File: config.mk
export PLATFORM = asap7
export DESIGN_NAME = io_timer_responder_flat
export DESIGN_NICKNAME = d
export VERILOG_FILES = /design/src/rtl/io_timer_responder_if.sv /design/src/rtl/io_timer_responder.sv /design/src/flat_wrapper.sv
export SDC_FILE = /design/constraint.sdc
export NUM_CORES = 1
export LEC_CHECK = 0
export BUFFER_PORTS_ARGS = -buffer_cell BUFx2_ASAP7_75t_R
export CORE_MARGIN = 1
export CORE_UTILIZATION = 60
export CORNER = TC
export DETAILED_ROUTE_END_ITERATION = 8
export GPL_TIMING_DRIVEN = 0
export PLACE_DENSITY = 0.82
export SETUP_SLACK_MARGIN = 30.0
export SYNTH_ARGS = -nofsm -noshare
export SYNTH_HDL_FRONTEND = slang
export SYNTH_SLANG_ARGS = --single-unit
export TNS_END_PERCENT = 50
File: constraint.sdc
# times in ps, capacitances in fF
create_clock -name clk -period 430 [get_ports clk]
set_input_delay 43 -clock clk [delete_from_list [all_inputs] [get_ports clk]]
set_output_delay 43 -clock clk [all_outputs]
set_load 2 [all_outputs]
File: src/rtl/io_timer_responder_if.sv
// CPU data-port bundle for the timer responder: request fields in, status out.
// No storage; pure signal grouping.
// The master drives start and the request fields, and the slave reports busy.
interface io_timer_responder_if;
   logic        start;
   logic        wea;
   logic [31:0] addr;
   logic [31:0] in_data;
   logic [2:0]  rol;
   logic        busy;
   logic [31:0] out_data;
   logic        irq;
   logic        err;

   modport master (
      output start, wea, addr, in_data, rol,
      input  busy, out_data, irq, err
   );

   modport slave (
      input  start, wea, addr, in_data, rol,
      output busy, out_data, irq, err
   );
endinterface

File: src/rtl/io_timer_responder.sv
// Memory-mapped timer (CTRL/COUNT/COMPARE/STATUS) behind a fixed-latency CPU port.
// Latency: busy for WAIT_CYCLES cycles after start; write commit and read data on the busy-falling edge.
// Backpressure: start is ignored while a transaction is in flight; the CPU watches busy.
module io_timer_responder #(
   parameter logic [31:0] BASE_ADDR   = 32'h1001_0000,
   parameter int unsigned WAIT_CYCLES = 2
) (
   input  logic                  clk,
   input  logic                  rst,
   io_timer_responder_if.slave   bus
);

   typedef enum logic {ST_IDLE, ST_WAIT} state_t;

   localparam logic [3:0] WAIT_LAST = 4'(WAIT_CYCLES - 1);

   state_t      state_q, state_d;
   logic [3:0]  wcnt_q;
   logic        accept, last;

   logic        req_wea;
   logic [31:0] req_addr, req_data;
   logic [2:0]  req_rol;

   logic [2:0]  ctrl_q;
   logic [31:0] count_q, compare_q, out_q;
   logic        match_q, err_q;

   logic        is_byte, is_half, sext, hit, misal, bad;
   logic [4:0]  sh;
   logic [31:0] rd_reg, rd_shift, rd_val, wr_mask, wr_pos;
   logic        wr_ctrl, wr_count, wr_compare, wr_status;
   logic [31:0] ctrl_merged;
   logic        match_evt;
   logic [1:0]  clr;

   assign accept = (state_q == ST_IDLE) && bus.start;
   assign last   = (state_q == ST_WAIT) && (wcnt_q == 4'd0);

   // FSM state register; reset aborts any transaction in flight
   always_ff @(posedge clk or negedge rst) begin
      if (!rst) state_q <= ST_IDLE;
      else      state_q <= state_d;
   end

   // Next state: leave IDLE on start, return after the last busy cycle
   always_comb begin
      state_d = state_q;
      case (state_q)
         ST_IDLE: if (bus.start) state_d = ST_WAIT;
         ST_WAIT: if (wcnt_q == 4'd0) state_d = ST_IDLE;
         default: state_d = ST_IDLE;
      endcase
   end

   // Busy-cycle countdown and request capture in the accepting cycle
   always_ff @(posedge clk or negedge rst) begin
      if (!rst) begin
         wcnt_q   <= 4'd0;
         req_wea  <= 1'b0;
         req_addr <= 32'd0;
         req_data <= 32'd0;
         req_rol  <= 3'd0;
      end else if (accept) begin
         wcnt_q   <= WAIT_LAST;
         req_wea  <= bus.wea;
         req_addr <= bus.addr;
         req_data <= bus.in_data;
         req_rol  <= bus.rol;
      end else if (state_q == ST_WAIT && wcnt_q != 4'd0) begin
         wcnt_q <= wcnt_q - 4'd1;
      end
   end

   // Address/size decode, lane steering for reads and writes
   always_comb begin
      is_byte = (req_rol == 3'b001) || (req_rol == 3'b010);
      is_half = (req_rol == 3'b011) || (req_rol == 3'b100);
      sext    = (req_rol == 3'b010) || (req_rol == 3'b100);
      hit     = (req_addr[31:4] == BASE_ADDR[31:4]);
      misal   = (is_half && req_addr[0]) ||
                (!is_byte && !is_half && (req_addr[1:0] != 2'b00));
      bad     = !hit || misal;
      sh      = 5'd0;
      wr_mask = 32'hFFFF_FFFF;
      if (is_byte) begin
         sh      = {req_addr[1:0], 3'b000};
         wr_mask = 32'h0000_00FF << sh;
      end else if (is_half) begin
         sh      = {req_addr[1], 4'b0000};
         wr_mask = 32'h0000_FFFF << sh;
      end
      case (req_addr[3:2])
         2'd0:    rd_reg = {29'd0, ctrl_q};
         2'd1:    rd_reg = count_q;
         2'd2:    rd_reg = compare_q;
         default: rd_reg = {30'd0, err_q, match_q};
      endcase
      rd_shift = rd_reg >> sh;
      if (is_byte)
         rd_val = sext ? {{24{rd_shift[7]}}, rd_shift[7:0]} : {24'd0, rd_shift[7:0]};
      else if (is_half)
         rd_val = sext ? {{16{rd_shift[15]}}, rd_shift[15:0]} : {16'd0, rd_shift[15:0]};
      else
         rd_val = rd_shift;
      if (bad) rd_val = 32'd0;
      wr_pos     = (req_data << sh) & wr_mask;
      wr_ctrl    = last && req_wea && !bad && (req_addr[3:2] == 2'd0);
      wr_count   = last && req_wea && !bad && (req_addr[3:2] == 2'd1);
      wr_compare = last && req_wea && !bad && (req_addr[3:2] == 2'd2);
      wr_status  = last && req_wea && !bad && (req_addr[3:2] == 2'd3);
      ctrl_merged = ({29'd0, ctrl_q} & ~wr_mask) | wr_pos;
      clr        = wr_status ? wr_pos[1:0] : 2'b00;
      match_evt  = ctrl_q[0] && (count_q == compare_q);
   end

   // Register file and timer; CPU writes override the counter, new events override W1C
   always_ff @(posedge clk or negedge rst) begin
      if (!rst) begin
         ctrl_q    <= 3'd0;
         count_q   <= 32'd0;
         compare_q <= 32'hFFFF_FFFF;
         match_q   <= 1'b0;
         err_q     <= 1'b0;
         out_q     <= 32'd0;
      end else begin
         if (wr_count)
            count_q <= (count_q & ~wr_mask) | wr_pos;
         else if (ctrl_q[0])
            count_q <= (match_evt && ctrl_q[2]) ? 32'd0 : count_q + 32'd1;
         if (wr_ctrl)    ctrl_q    <= ctrl_merged[2:0];
         if (wr_compare) compare_q <= (compare_q & ~wr_mask) | wr_pos;
         match_q <= (match_q && !clr[0]) || match_evt;
         err_q   <= (err_q && !clr[1]) || (last && bad);
         if (last) out_q <= req_wea ? 32'd0 : rd_val;
      end
   end

   assign bus.busy     = (state_q == ST_WAIT);
   assign bus.out_data = out_q;
   assign bus.irq      = match_q && ctrl_q[1];
   assign bus.err      = err_q;

endmodule

File: src/flat_wrapper.sv
// flat-port wrapper written by rule: the top's interface ports become plain ports
module io_timer_responder_flat 
#(
   parameter logic [31:0] BASE_ADDR   = 32'h1001_0000,
   parameter int unsigned WAIT_CYCLES = 2
)
  (clk, rst, bus_start, bus_wea, bus_addr, bus_in_data, bus_rol, bus_busy, bus_out_data, bus_irq, bus_err);
  io_timer_responder_if bus_i ();
  input  logic clk;
  input  logic rst;
  input wire logic [$bits(bus_i.start)-1:0] bus_start;
  input wire logic [$bits(bus_i.wea)-1:0] bus_wea;
  input wire logic [$bits(bus_i.addr)-1:0] bus_addr;
  input wire logic [$bits(bus_i.in_data)-1:0] bus_in_data;
  input wire logic [$bits(bus_i.rol)-1:0] bus_rol;
  output wire logic [$bits(bus_i.busy)-1:0] bus_busy;
  output wire logic [$bits(bus_i.out_data)-1:0] bus_out_data;
  output wire logic [$bits(bus_i.irq)-1:0] bus_irq;
  output wire logic [$bits(bus_i.err)-1:0] bus_err;
  assign bus_i.start = bus_start;
  assign bus_i.wea = bus_wea;
  assign bus_i.addr = bus_addr;
  assign bus_i.in_data = bus_in_data;
  assign bus_i.rol = bus_rol;
  assign bus_busy = bus_i.busy;
  assign bus_out_data = bus_i.out_data;
  assign bus_irq = bus_i.irq;
  assign bus_err = bus_i.err;
  io_timer_responder #(.BASE_ADDR(BASE_ADDR), .WAIT_CYCLES(WAIT_CYCLES)) u_core (.clk(clk), .rst(rst), .bus(bus_i));
endmodule
== Word-level counts from Yosys, hierarchy flattened ==
Index checks and enable logic that the tools add are counted.
Word-level totals
  word-level logic and storage cells: 93
  output and inout port bits: 35
  input bits: 71
  register bits: 174
Cells by class
  eq/ne operators: 9
  mux-type cells: 20
  add/sub/neg operators: 2
  reduce and logical (&&, ||, !) cells: 37
  shift-type cells: 4
  bitwise operators: 9
Operator list (count)
  32-bit two-way mux: 11
  32-bit bitwise AND: 3
  32-bit one-hot mux with 3 select lines: 1
  32-bit bitwise OR: 2
  32-bit by 1-bit adder with 32-bit output (second input constant): 1
  32-bit == test: 1
  32-bit NOT: 1
  16-bit by 5-bit << shifter with 32-bit output (first input constant): 1
  32-bit by 5-bit << shifter with 32-bit output: 1
  8-bit by 5-bit << shifter with 32-bit output (first input constant): 1
  32-bit by 5-bit >> shifter with 32-bit output: 1
  28-bit by 25-bit == test with 1-bit output (second input constant): 1
  1-bit logical AND: 18
  5-bit two-way mux: 2
  4-bit two-way mux: 2
  1-bit logical OR: 7
  3-bit by 2-bit == test with 1-bit output (second input constant): 2
  1-bit logical NOT: 6
  2-bit nonzero test: 3
  2-bit == test (second input constant): 2
  4-bit logical NOT: 1
  4-bit nonzero test: 1
  4-bit by 1-bit subtractor with 4-bit output (second input constant): 1
  3-bit bitwise AND: 1
  other kinds (9): 10

== Logic depth before layout (Yosys ltp) ==
Gate-level depths: netlist of the first run.
  depth after elaboration: 14
  mapped depth: 10

== Worst setup path before layout of the first run ==
OpenSTA, ideal clock, no wires.
  kind: register to register
  start point: register u_core.count_q[3]
  end point: register u_core.count_q[31]
  library setup time: 27.1 ps
  data arrival time: 360.9 ps
  path slack: 41.9 ps
  stages on the path, launching flop included: 10
  cells stage by stage: DFFASRHQNx1 OR5x1 OR4x1 BUFx3 OR3x1 BUFx2 OR5x1 XNOR2x2 NAND2x1 AOI22x1
Between the ends
  cells in the longest elaborated chain, start to end: 6
  elaborated cells between the ends (all ways): 7
RTL lines
  from (decl): RTL line io_timer_responder.sv:26  | logic [31:0] count_q, compare_q, out_q;
  from (signal assigned): RTL line io_timer_responder.sv:128  | count_q <= (count_q & ~wr_mask) | wr_pos;
  from (signal assigned): RTL line io_timer_responder.sv:130  | count_q <= (match_evt && ctrl_q[2]) ? 32'd0 : count_q + 32'd1;
  parallel branches: the longest is 3 deep, another holds 32-bit by 1-bit adder with 32-bit output
  32-bit two-way mux *: RTL line io_timer_responder.sv:130
  32-bit two-way mux *: RTL line io_timer_responder.sv:129  | else if (ctrl_q[0])
  32-bit two-way mux *: RTL line io_timer_responder.sv:127  | if (wr_count)
Mark *: on every way between the ends. The select of a mux whose other input is x is not followed.
A chain may end at the register's enable or synchronous reset.

== Worst setup path in the final report of the first run ==
  start point: register u_core.req_rol[1]
  end point: register u_core.count_q[26]
Between the ends
  cells in the longest elaborated chain, start to end: 11
  elaborated cells between the ends (all ways): 27
RTL lines
  from (decl): RTL line io_timer_responder.sv:23  | logic [2:0] req_rol;
  from (signal assigned): RTL line io_timer_responder.sv:69  | req_rol <= bus.rol;
  parallel branches: the longest is 11 deep, another holds 32-bit by 5-bit << shifter with 32-bit output
Parallel ways; which one is timed is not known.

==> flow_summary_export.csv, run 1 <==
group,metric,value,unit
synthesis,synth_ff_type,"DFFASRHQNx1",
sta,drv_slew,0,
setup_path,worstSetupPathType,"flip-flop to flip-flop",
grt,grt_overflow_total,0,
synthesis,syn_avg_cell_area,0.143,sq um
detailed_routing,wl,4.24,mm
sta,worst_slack,26.0,ps
clock_network,cts.clk_slew.worst_paths,23,ps
clock_network,cts_root_buf,"BUFx4",
power,power.density,10900,nW/um^2
sta,setup_viol,0,
sta,finClkSkew,10.1,ps
synthesis,yosysMostFrequentCell,"DFFASRHQNx1",
run_status,status,"complete, no violations",
grt,grt_pass1_vias,11653,
final_layout,area_growth,25.2,%
setup_path,r2r_end,"u_core.count_q[26]",
final_layout,n_fill_cell,1148,
sta,finalCriticalPeriod,404,ps
final_layout,nets,1584,
setup_path,critPathMaxStageDelay,83,ps
synthesis,synth_top_area_cell,"DFFASRHQNx1",
setup_path,required,496,ps
synthesis,netlist_top_cells_count,"DFFASRHQNx1 (174), AO21x1 (140), INVx1 (108), OA21x2 (79), NAND2x1 (68)",
clock_network,cts_made_buffers,17,
clock_network,clkLatencyLatePin,92,ps
hold_path,hold_path_startpoint,"bus_addr[16]",
place,portBuffers,105,
synthesis,synth-seq-cells,174,
detailed_routing,wl_m4,726,um
detailed_routing,ant_nets,0,
floorplanning,num_rows,58,
place,preCtsSetupSlack,13.1,ps
floorplanning,design.portCount,106,
place,dp_hpwl,3.02,mm
synthesis,synthArstFlopShare,1.00,
sta,fmax,2.48,GHz
clock_network,cts.sinks,174,
sta,hold_viol,0,
clock_network,cts_max_path_buffers,2,
grt,grt_max_degree,71,
floorplanning,fp.dieH,17.9,um
setup_path,critical_path_peak_fanout,10,
sta,finalCritPeriodShare,0.939,
detailed_routing,drt_iter0_markers,416,
floorplanning,core_area,249,sq um
detailed_routing,drcViolationCount,0,
sta,tightest_slew,205,ps
final_layout,antenna_cells,0,
power,leakagePower,149,nW
setup_path,reg2reg_slack,26,ps
synthesis,synth.distinct_cells,36,
detailed_routing,wl_m3,2.11,mm
job,cap_violations,0,
detailed_routing,drt-m2-wl,1.21,mm
setup_path,r2r_cells,9,
setup_path,rr_startpoint,"u_core.req_rol[1]",
setup_path,cp_slowest_cell,"DFFASRHQNx1",
clock_network,cts_tree,"done",
hold_path,whs_path_depth,4,
sta,maxSlewHeadroom,0.360,
place,gp_congestion,0.686,
detailed_routing,drt_first_pass_iters,4,
hold_path,holdCritPathClass,"primary input to flip-flop",
final_layout,drive_gt1_frac,0.366,
power,ir_drop,0.00547,V
synthesis,synth.yosys.seq_area_share,0.434,
floorplanning,start_util,0.612,
synthesis,synthTopCellsByArea,"DFFASRHQNx1 (43%), AO21x1 (8.1%), OA21x2 (5.3%)",
synthesis,synth_cells,1067,
grt,track_usage,0.157,
setup_path,worstPathArrival,470,ps
setup_path,cpLargestDelayFamily,"compound AO/OA/AOI/OAI gates",
setup_path,cp_num_buf_inv,2,
floorplanning,chipWidth,17.9,um
final_layout,post-route-util,0.766,
synthesis,syn-cell-area,152,sq um
clock_network,h-tree-depth,4,
detailed_routing,num_vias,13134,
floorplanning,die-area,321,sq um
setup_path,cp_cell_sequence,"XOR2x2, NAND3x1, BUFx2, BUFx2, AOI21x1, AO21x1, NAND2x1, AO21x1, AOI22x1",
hold_path,whs_endpoint,"u_core.req_addr[16]",
detailed_routing,routed_via_density,8.00,
synthesis,synth_top_area_frac,0.434,
grt,grt_pass1_wl,6.35,mm
setup_path,end_kind,"flip-flop",
synthesis,synth_warnings,1,
setup_path,startpoint_type,"flip-flop",
sta,grt_setup_unrepaired,"true",
detailed_routing,wl_per_cell,2.58,um
power,finalPower,2.07,mW
[power breakdown]
| group | total (mW) | switching [mW] | internal, mW | leakage [nW] |
|---|---|---|---|---|
| logic | 1.04 | 0.604 | 0.438 | 114 |
| registers | 0.583 | 0.101 | 0.482 | 26.6 |
| clock network | 0.447 | 0.247 | 0.199 | 8.38 |
| total | 2.07 | 0.953 | 1.12 | 149 |
[worst reg2reg max path, delay by kind of cell (launching register included)]
| family | cells | stage delay (ps) |
|---|---|---|
| xor gates and xnor gates | 1 | 60 |
| buffers and inverters | 2 | 86 |
| AOI/OAI and AO/OA | 4 | 112 |
| and+or+nand+nor | 2 | 38 |
| DFF | 1 | 83 |
[cell families after synthesis]
logic type,count (synthesis),synth area share
compound gates,424,0.314
fa+ha+maj,1,0.000863
simple gates,262,0.157
buf+inv,178,0.0654
other cells,1,0.000288
flops,174,0.434
xor+xnor,27,0.0286
[metrics by stage]
step	setup TNS, ps	hold slack [ps]	area [sq um]	instances
finish	0	3.27	190	1642
floorplan	0	16.3	160	1240
CTS	0	0.856	189	1627
global route	0	0.131	190	1642
detailed placement	0	57.5	172	1463
global placement	-2409	57.0	171	1461
[placed cells by master, fill, tap and decap left out, drive strengths merged, types with 17 or more instances in the layout]
cell / count
BUF: 341
DFFASRHQN: 174
TIEHI: 174
AO21: 140
INV: 115
OA21: 79
NAND2: 68
NOR2: 62
OA22: 30
OR3: 29
AND3: 26
AO22: 25
OA211: 25
OAI22: 23
OAI21: 23
AND2: 21
XOR2: 19
OR4: 19
AOI21: 19
AO32: 19
AO221: 17
[how the worst max path moves through the flow]
stage / cells past startpoint / start / endpoint / slack [ps]
6_report: 9 / u_core.req_rol[1] / u_core.count_q[26] / 26
5_1_grt: 9 / u_core.req_rol[1] / u_core.count_q[13] / 24
4_1_cts: 8 / u_core.req_rol[1] / u_core.compare_q[1] / 30
3_5_place_dp: 9 / u_core.req_rol[1] / u_core.bus.out_data[27] / 13
3_3_place_gp: 1 / rst / u_core.compare_q[1] / -92
2_1_floorplan: 9 / u_core.count_q[3] / u_core.count_q[31] / 42
[registers in the layout, indices dropped and copies added, names as in the netlist]
register / flops
u_core.bus.out_data: 32
u_core.compare_q: 32
u_core.count_q: 32
u_core.req_addr: 32
u_core.req_data: 32
u_core.wcnt_q: 4
u_core.ctrl_q: 3
u_core.req_rol: 3
u_core.bus.busy: 1
u_core.bus.err: 1
u_core.match_q: 1
u_core.req_wea: 1
[cell type report]
class / count / area (sq um) / area share
multi-input combinational: 714 / 76.6 / 0.403
sequential: 174 / 66.0 / 0.346
timing repair buffer: 254 / 19.6 / 0.103
tie: 174 / 7.61 / 0.0400
buffer: 70 / 5.32 / 0.0280
inverter: 108 / 4.72 / 0.0248
clock inverter: 15 / 3.76 / 0.0198
tap: 116 / 3.38 / 0.0178
clock buffer: 17 / 3.37 / 0.0177
[routing by layer]
| layer | up-vias | track usage | share of wire |
|---|---|---|---|
| M7 | - | 0 | 0 |
| M6 | 2 | 0 | 0 |
| M5 | 4 | 0.0471 | 0.044 |
| M4 | 169 | 0.0559 | 0.17 |
| M3 | 1421 | 0.323 | 0.50 |
| M2 | 7003 | 0.345 | 0.29 |
| M1 | 4535 | - | - |
[what timing repair did]
item                                    CTS  global route
endpoints found under the hold margin   111             1
hold buffers                            123             1
endpoints found under the setup margin   64            40
resized for setup                         4             8
pin swaps                                 3             3
setup buffers                             9            14
No activity file was read; power rests on OpenSTA's default activity.
==> run 2, diff against run 1 <==
Settings changed: ABC_AREA from default to 1, CORE_UTILIZATION 60 to 62, PLACE_DENSITY 0.82 to 0.84, SETUP_SLACK_MARGIN 30.0 to 20.0.
==> flow_summary_export.csv, run 2 <==
group,metric,value,unit
power,intPower,1.06,mW
floorplanning,die-area,373,sq um
setup_path,cp_slowest_cell,"DFFASRHQNx1",
grt,grt_overflow_total,0,
detailed_routing,drt_first_pass_iters,4,
power,combPwrFrac,0.549,
clock_network,h-tree-depth,4,
clock_network,clkLatencyLatePin,91,ps
grt,grt_max_degree,59,
final_layout,area_growth,18.6,%
synthesis,synth_ff_type,"DFFASRHQNx1",
final_layout,mostFrequentLayoutCell,"BUFx2",
job,cap_violations,0,
detailed_routing,wl,4.61,mm
synthesis,netlist_top_cells_count,"NAND2x1 (178), DFFASRHQNx1 (174), NOR2x1 (172), AOI21x1 (166), INVx1 (165)",
detailed_routing,drcViolationCount,0,
grt,track_usage,0.151,
final_layout,layout_common_cells,"BUFx2 (267), NAND2x1 (178), DFFASRHQNx1 (174), TIEHIx1 (174), NOR2x1 (169)",
sta,drv_slew,0,
power,finalPower,2.19,mW
hold_path,holdCritPathClass,"primary input to flip-flop",
setup_path,cp.depth,9,
sta,fmax,2.40,GHz
hold_path,hold_path_startpoint,"bus_in_data[3]",
sta,finClkSkew,8.20,ps
power,leakagePower,171,nW
synthesis,synth_warnings,1,
setup_path,required,499,ps
synthesis,synthTopCellsByArea,"DFFASRHQNx1 (35%), AOI21x1 (10%), NAND2x1 (8.4%)",
setup_path,r2r_cells,9,
final_layout,nets,1895,
synthesis,synth.yosys.seq_area_share,0.354,
final_layout,fin_area,221,sq um
final_layout,antenna_cells,0,
floorplanning,num_rows,63,
power,switching_share,0.516,
synthesis,syn-cell-area,186,sq um
sta,tns,0,ps
power,power.density,9930,nW/um^2
setup_path,reg2reg_slack,14,ps
power,ir_drop,0.00620,V
floorplanning,core_area,294,sq um
synthesis,synth.distinct_cells,38,
synthesis,synth_top_area_frac,0.354,
clock_network,cts_made_buffers,17,
synthesis,synth-seq-cells,174,
synthesis,synth_cells,1410,
clock_network,cts.clk_slew.worst_paths,20,ps
place,gp_congestion,0.661,
setup_path,setup.worst_path.start,"u_core.req_rol[1]",
place,dp_hpwl,3.50,mm
power,seqPwrFrac,0.267,
grt,grt_pass1_wl,7.01,mm
detailed_routing,ant_nets,0,
setup_path,cpLargestDelayFamily,"simple AND/OR/NAND/NOR gates",
final_layout,layoutNonFillerInstCount,1963,
clock_network,cts_max_path_buffers,2,
setup_path,critical_path_peak_fanout,9,
place,dpl_cell_area,206,sq um
sta,finalCritPeriodShare,0.967,
synthesis,synthArstFlopShare,1.00,
sta,setup_viol,0,
power,p_sw,1.13,mW
detailed_routing,num_vias,14627,
detailed_routing,wl_per_cell,2.35,um
floorplanning,chipWidth,19.3,um
place,dp_cells,1815,
grt,grt_pass1_vias,13133,
setup_path,critPathMaxStageDelay,81,ps
sta,grt_setup_unrepaired,"true",
clock_network,cts_root_buf,"BUFx4",
place,portBuffers,104,
setup_path,worstSetupPathType,"flip-flop to flip-flop",
power,clock_power_share,0.184,
synthesis,synth_top_area_cell,"DFFASRHQNx1",
clock_network,cts_tree,"done",
setup_path,cp_cell_sequence,"OAI21x1, BUFx3, OAI21x1, AOI21x1, NOR2x2, INVx1, NOR3x1, AND3x1, NOR2x1",
sta,tightest_slew,247,ps
detailed_routing,routed_via_density,7.45,
sta,finalCriticalPeriod,416,ps
synthesis,syn_avg_cell_area,0.132,sq um
sta,hold_viol,0,
detailed_routing,drt_iter0_markers,364,
sta,maxSlewHeadroom,0.228,
synthesis,yosysMostFrequentCell,"NAND2x1",
floorplanning,start_util,0.633,
hold_path,whs_path_depth,4,
setup_path,worstPathArrival,485,ps
run_status,status,"complete, no violations",
setup_path,path_common_cell,"OAI21x1",
setup_path,startpoint_type,"flip-flop",
final_layout,drive_gt1_frac,0.246,
setup_path,cp_num_buf_inv,2,
setup_path,end_kind,"flip-flop",
floorplanning,fp.dieH,19.3,um
clock_network,cts.sinks,174,
setup_path,rr_startpoint,"u_core.req_rol[1]",
floorplanning,design.portCount,106,
run 2: cell count changes after synthesis, sizes merged, moves of 18 or more:
cell | previous run | this run
INV | 108 | 169
AOI21 | 19 | 166
OAI21 | 23 | 99
OR4 | 19 | 1
NAND2 | 68 | 186
OA22 | 30 | 1
AO32 | 19 | 1
AO21 | 140 | 88
OA211 | 25 | 1
NAND3 | 2 | 28
NOR2 | 62 | 177
AND3 | 26 | 50
OA21 | 79 | 22
run 2: power groups by stage:
stage / registers [mW] / clock network (mW) / logic, mW
after CTS: 0.583 / 0.403 / 1.15
after global placement: 0.592 / 0 / 1.12
after floorplan: 0.575 / 0 / 0.961
after global routing: 0.590 / 0.415 / 1.24
after detailed placement: 0.592 / 0 / 1.13
final: 0.585 / 0.403 / 1.20
run 2: per-stage QoR:
stage	utilization	setup slack, ps	hold slack [ps]
6_report	0.751	14.0	2.00
5_1_grt	0.751	6.83	0.849
4_1_cts	0.747	16.6	0.543
3_5_place_dp	0.700	8.97	58.6
3_3_place_gp	0.697	-88.7	59.2
2_1_floorplan	-	55.9	16.3
run 2: cell families after synthesis:
group / count (synthesis) / synth area share
xor+xnor: 52 / 0.0448
buf+inv: 245 / 0.0725
simple gates: 500 / 0.256
other cells: 1 / 0.000235
compound gates: 438 / 0.272
flops: 174 / 0.354
run 2: final timing paths:
| path | endpoint |
|---|---|
| worst min register to register | u_core.bus.out_data[3] |
| worst max register to register | u_core.ctrl_q[1] |
| worst max-delay path | u_core.ctrl_q[1] |
| worst min-delay path | u_core.req_data[3] |
| min in group asynchronous | u_core.compare_q[11] |
| max in group asynchronous | u_core.req_addr[7] |
run 2: cell type report:
class                   instances  area, sq um
multi-input cells             990          107
fillers                      1368         73.2
flip-flops and latches        174         66.0
repair buffers                222         17.1
tie cells                     174         7.61
inverters                     169         7.48
plain buffers                  76         6.07
well taps                     126         3.67
clock buffers                  19         3.51
clock inverters                13         2.49
run 2: repair_timing:
item / in CTS / in global routing
hold buffers: 104 / 3
setup buffers: 1 / 8
hold endpoints to repair: 127 / 3
pin swaps: 1 / 4
resized for setup: 0 / 7
setup endpoints to repair: 30 / 87
run 2: worst reg2reg max path: stages (launching register included):
cell,delay [ps]
DFFASRHQNx1,81
OAI21x1,41
BUFx3,29
OAI21x1,15
AOI21x1,55
NOR2x2,44
INVx1,46
NOR3x1,46
AND3x1,29
NOR2x1,11
run 2: layer usage:
| layer | up-vias | track usage | wire [um] |
|---|---|---|---|
| M4 | 128 | 0.0393 | 666 |
| M7 | - | 0.00123 | 4 |
| M2 | 7917 | 0.347 | 1450 |
| M1 | 5275 | - | - |
| M6 | 2 | 0.00221 | 7 |
| M3 | 1301 | 0.315 | 2360 |
| M5 | 4 | 0.0325 | 122 |
==> run 3, diff against run 2 <==
Settings changed: CORE_ASPECT_RATIO from default to 1.2, CORE_UTILIZATION 62 to 50, PLACE_DENSITY 0.84 to 0.7.
Clock period 430 ps to 410 ps, I/O delays scaled along.
==> flow_summary_export.csv, run 3 (synthesis results as in run 2) <==
group,metric,value,unit
setup_path,critical_path_peak_fanout,9,
detailed_routing,drt-m2-wl,1.60,mm
sta,finalCritPeriodShare,0.930,
sta,grt_setup_unrepaired,"true",
hold_path,whs_path_depth,4,
setup_path,critPathMaxStageDelay,76,ps
sta,whs,3.73,ps
setup_path,required,477,ps
detailed_routing,dr.max_layer_used,"M5",
floorplanning,core_area,365,sq um
final_layout,antenna_cells,0,
setup_path,reg2reg_slack,29,ps
final_layout,area_growth,20.8,%
setup_path,worstSetupPathType,"flip-flop to flip-flop",
place,dp_hpwl,3.72,mm
detailed_routing,routed_via_density,7.09,
setup_path,worstPathArrival,448,ps
setup_path,r2r_cells,9,
clock_network,cts_made_buffers,17,
grt,track_usage,0.127,
detailed_routing,wl_m4,442,um
final_layout,layout_common_cells,"BUFx2 (287), DFFASRHQNx1 (174), TIEHIx1 (174)",
floorplanning,chipWidth,19.6,um
detailed_routing,wl_m3,2.57,mm
power,finalPower,2.31,mW
floorplanning,start_util,0.510,
place,gp_congestion,0.648,
sta,tns,0,ps
floorplanning,num_rows,77,
clock_network,cts_tree,"done",
sta,maxSlewHeadroom,0.528,
sta,drv_slew,0,
sta,finClkSkew,7.03,ps
setup_path,r2r_end,"u_core.count_q[0]",
detailed_routing,ant_nets,0,
hold_path,whs_endpoint,"u_core.req_data[9]",
hold_path,holdCritPathClass,"primary input to flip-flop",
hold_path,hold_path_startpoint,"bus_in_data[9]",
clock_network,cts_root_buf,"BUFx4",
sta,finalCriticalPeriod,381,ps
clock_network,cts.clk_slew.worst_paths,18,ps
power,power.density,10300,nW/um^2
floorplanning,die-area,454,sq um
floorplanning,fp.dieH,23.1,um
final_layout,post-route-util,0.616,
setup_path,end_kind,"flip-flop",
run_status,status,"complete, no violations",
place,preCtsSetupSlack,-11.9,ps
clock_network,clkLatencyLatePin,90,ps
sta,tightest_slew,151,ps
power,ir_drop,0.00445,V
final_layout,drive_gt1_frac,0.266,
clock_network,cts.sinks,174,
place,portBuffers,104,
detailed_routing,drcViolationCount,0,
final_layout,n_fill_cell,1917,
setup_path,cp_slowest_cell,"DFFASRHQNx1",
setup_path,cp_cell_sequence,"OAI21x1, BUFx3, OAI21x1, AOI21x1, NOR2x2, INVx1, NAND2x2, AND2x2, AOI21x1",
final_layout,nets,1932,
power,leakagePower,177,nW
grt,grt_pass1_wl,7.14,mm
sta,setup_viol,0,
grt,grt_max_degree,62,
sta,worst_slack,28.7,ps
final_layout,mostFrequentLayoutCell,"BUFx2",
floorplanning,design.portCount,106,
grt,grt_pass1_vias,12867,
setup_path,rr_startpoint,"u_core.req_rol[1]",
detailed_routing,drt_first_pass_iters,4,
detailed_routing,wl,4.68,mm
clock_network,h-tree-depth,4,
setup_path,startpoint_type,"flip-flop",
detailed_routing,wl_per_cell,2.31,um
clock_network,cts_max_path_buffers,2,
grt,grt_overflow_total,0,
job,cap_violations,0,
detailed_routing,num_vias,14377,
setup_path,setup.worst_path.start,"u_core.req_rol[1]",
sta,fmax,2.62,GHz
sta,hold_viol,0,
detailed_routing,drt_iter0_markers,243,
-- run 3: cell count changes in the layout (fill, tap and decap cells not counted), sizes merged --
cell	previous run	this run
INV	177	180
CKINVDC	5	0
BUF	317	356
-- run 3: worst max-delay path by stage --
stage / to
after global placement: u_core.compare_q[22]
final: u_core.count_q[0]
after floorplan: u_core.bus.out_data[23]
after CTS: u_core.bus.out_data[12]
after global routing: u_core.compare_q[25]
after detailed placement: u_core.count_q[1]
-- run 3: repair_timing --
action	4_1_cts	5_1_grt
endpoints found under the setup margin	99	81
setup buffers	12	8
cloned	0	0
endpoints found under the hold margin	130	12
resized for setup	13	22
hold buffers	119	13
pin swaps	5	5
-- run 3: power by group --
| group | internal, mW | switching (mW) | leakage, nW |
|---|---|---|---|
| clock | 0.209 | 0.207 | 6.98 |
| sequential | 0.507 | 0.0972 | 26.6 |
| combinational | 0.432 | 0.860 | 144 |
| total | 1.15 | 1.16 | 177 |
-- run 3: per-layer routing --
metal / GRT usage / up-vias
M1: - / 5347
M2: 0.280 / 8023
M3: 0.286 / 938
M4: 0.0261 / 69
M5: 0.0191 / 0
M6: 0 / 0
M7: 0 / -
-- run 3: worst max-delay path: cells and delay by family, from the launching register on --
kind	cells	cell delay [ps]
AND/OR/NAND/NOR	3	105
AO/OA/AOI/OAI	4	103
flip-flops	1	76
buffers and inverters	2	69
-- run 3: final cells by class --
cell class	instances	area, sq um	area share
Clock buffer	21	3.92	0.0174
Multi-Input combinational cell	990	107	0.478
Buffer	76	6.52	0.0290
Tie cell	174	7.61	0.0339
Inverter	169	7.52	0.0335
Sequential cell	174	66.0	0.293
Timing Repair Buffer	259	20.4	0.0906
Tap cell	154	4.49	0.0200
Clock inverter	11	1.01	0.00448
-- run 3: stage by stage --
stage / cell area, sq um / instances
after global routing: 225 / 2028
after global placement: 206 / 1841
after detailed placement: 207 / 1844
final: 225 / 2028
after CTS: 222 / 2007
after floorplan: 194 / 1583
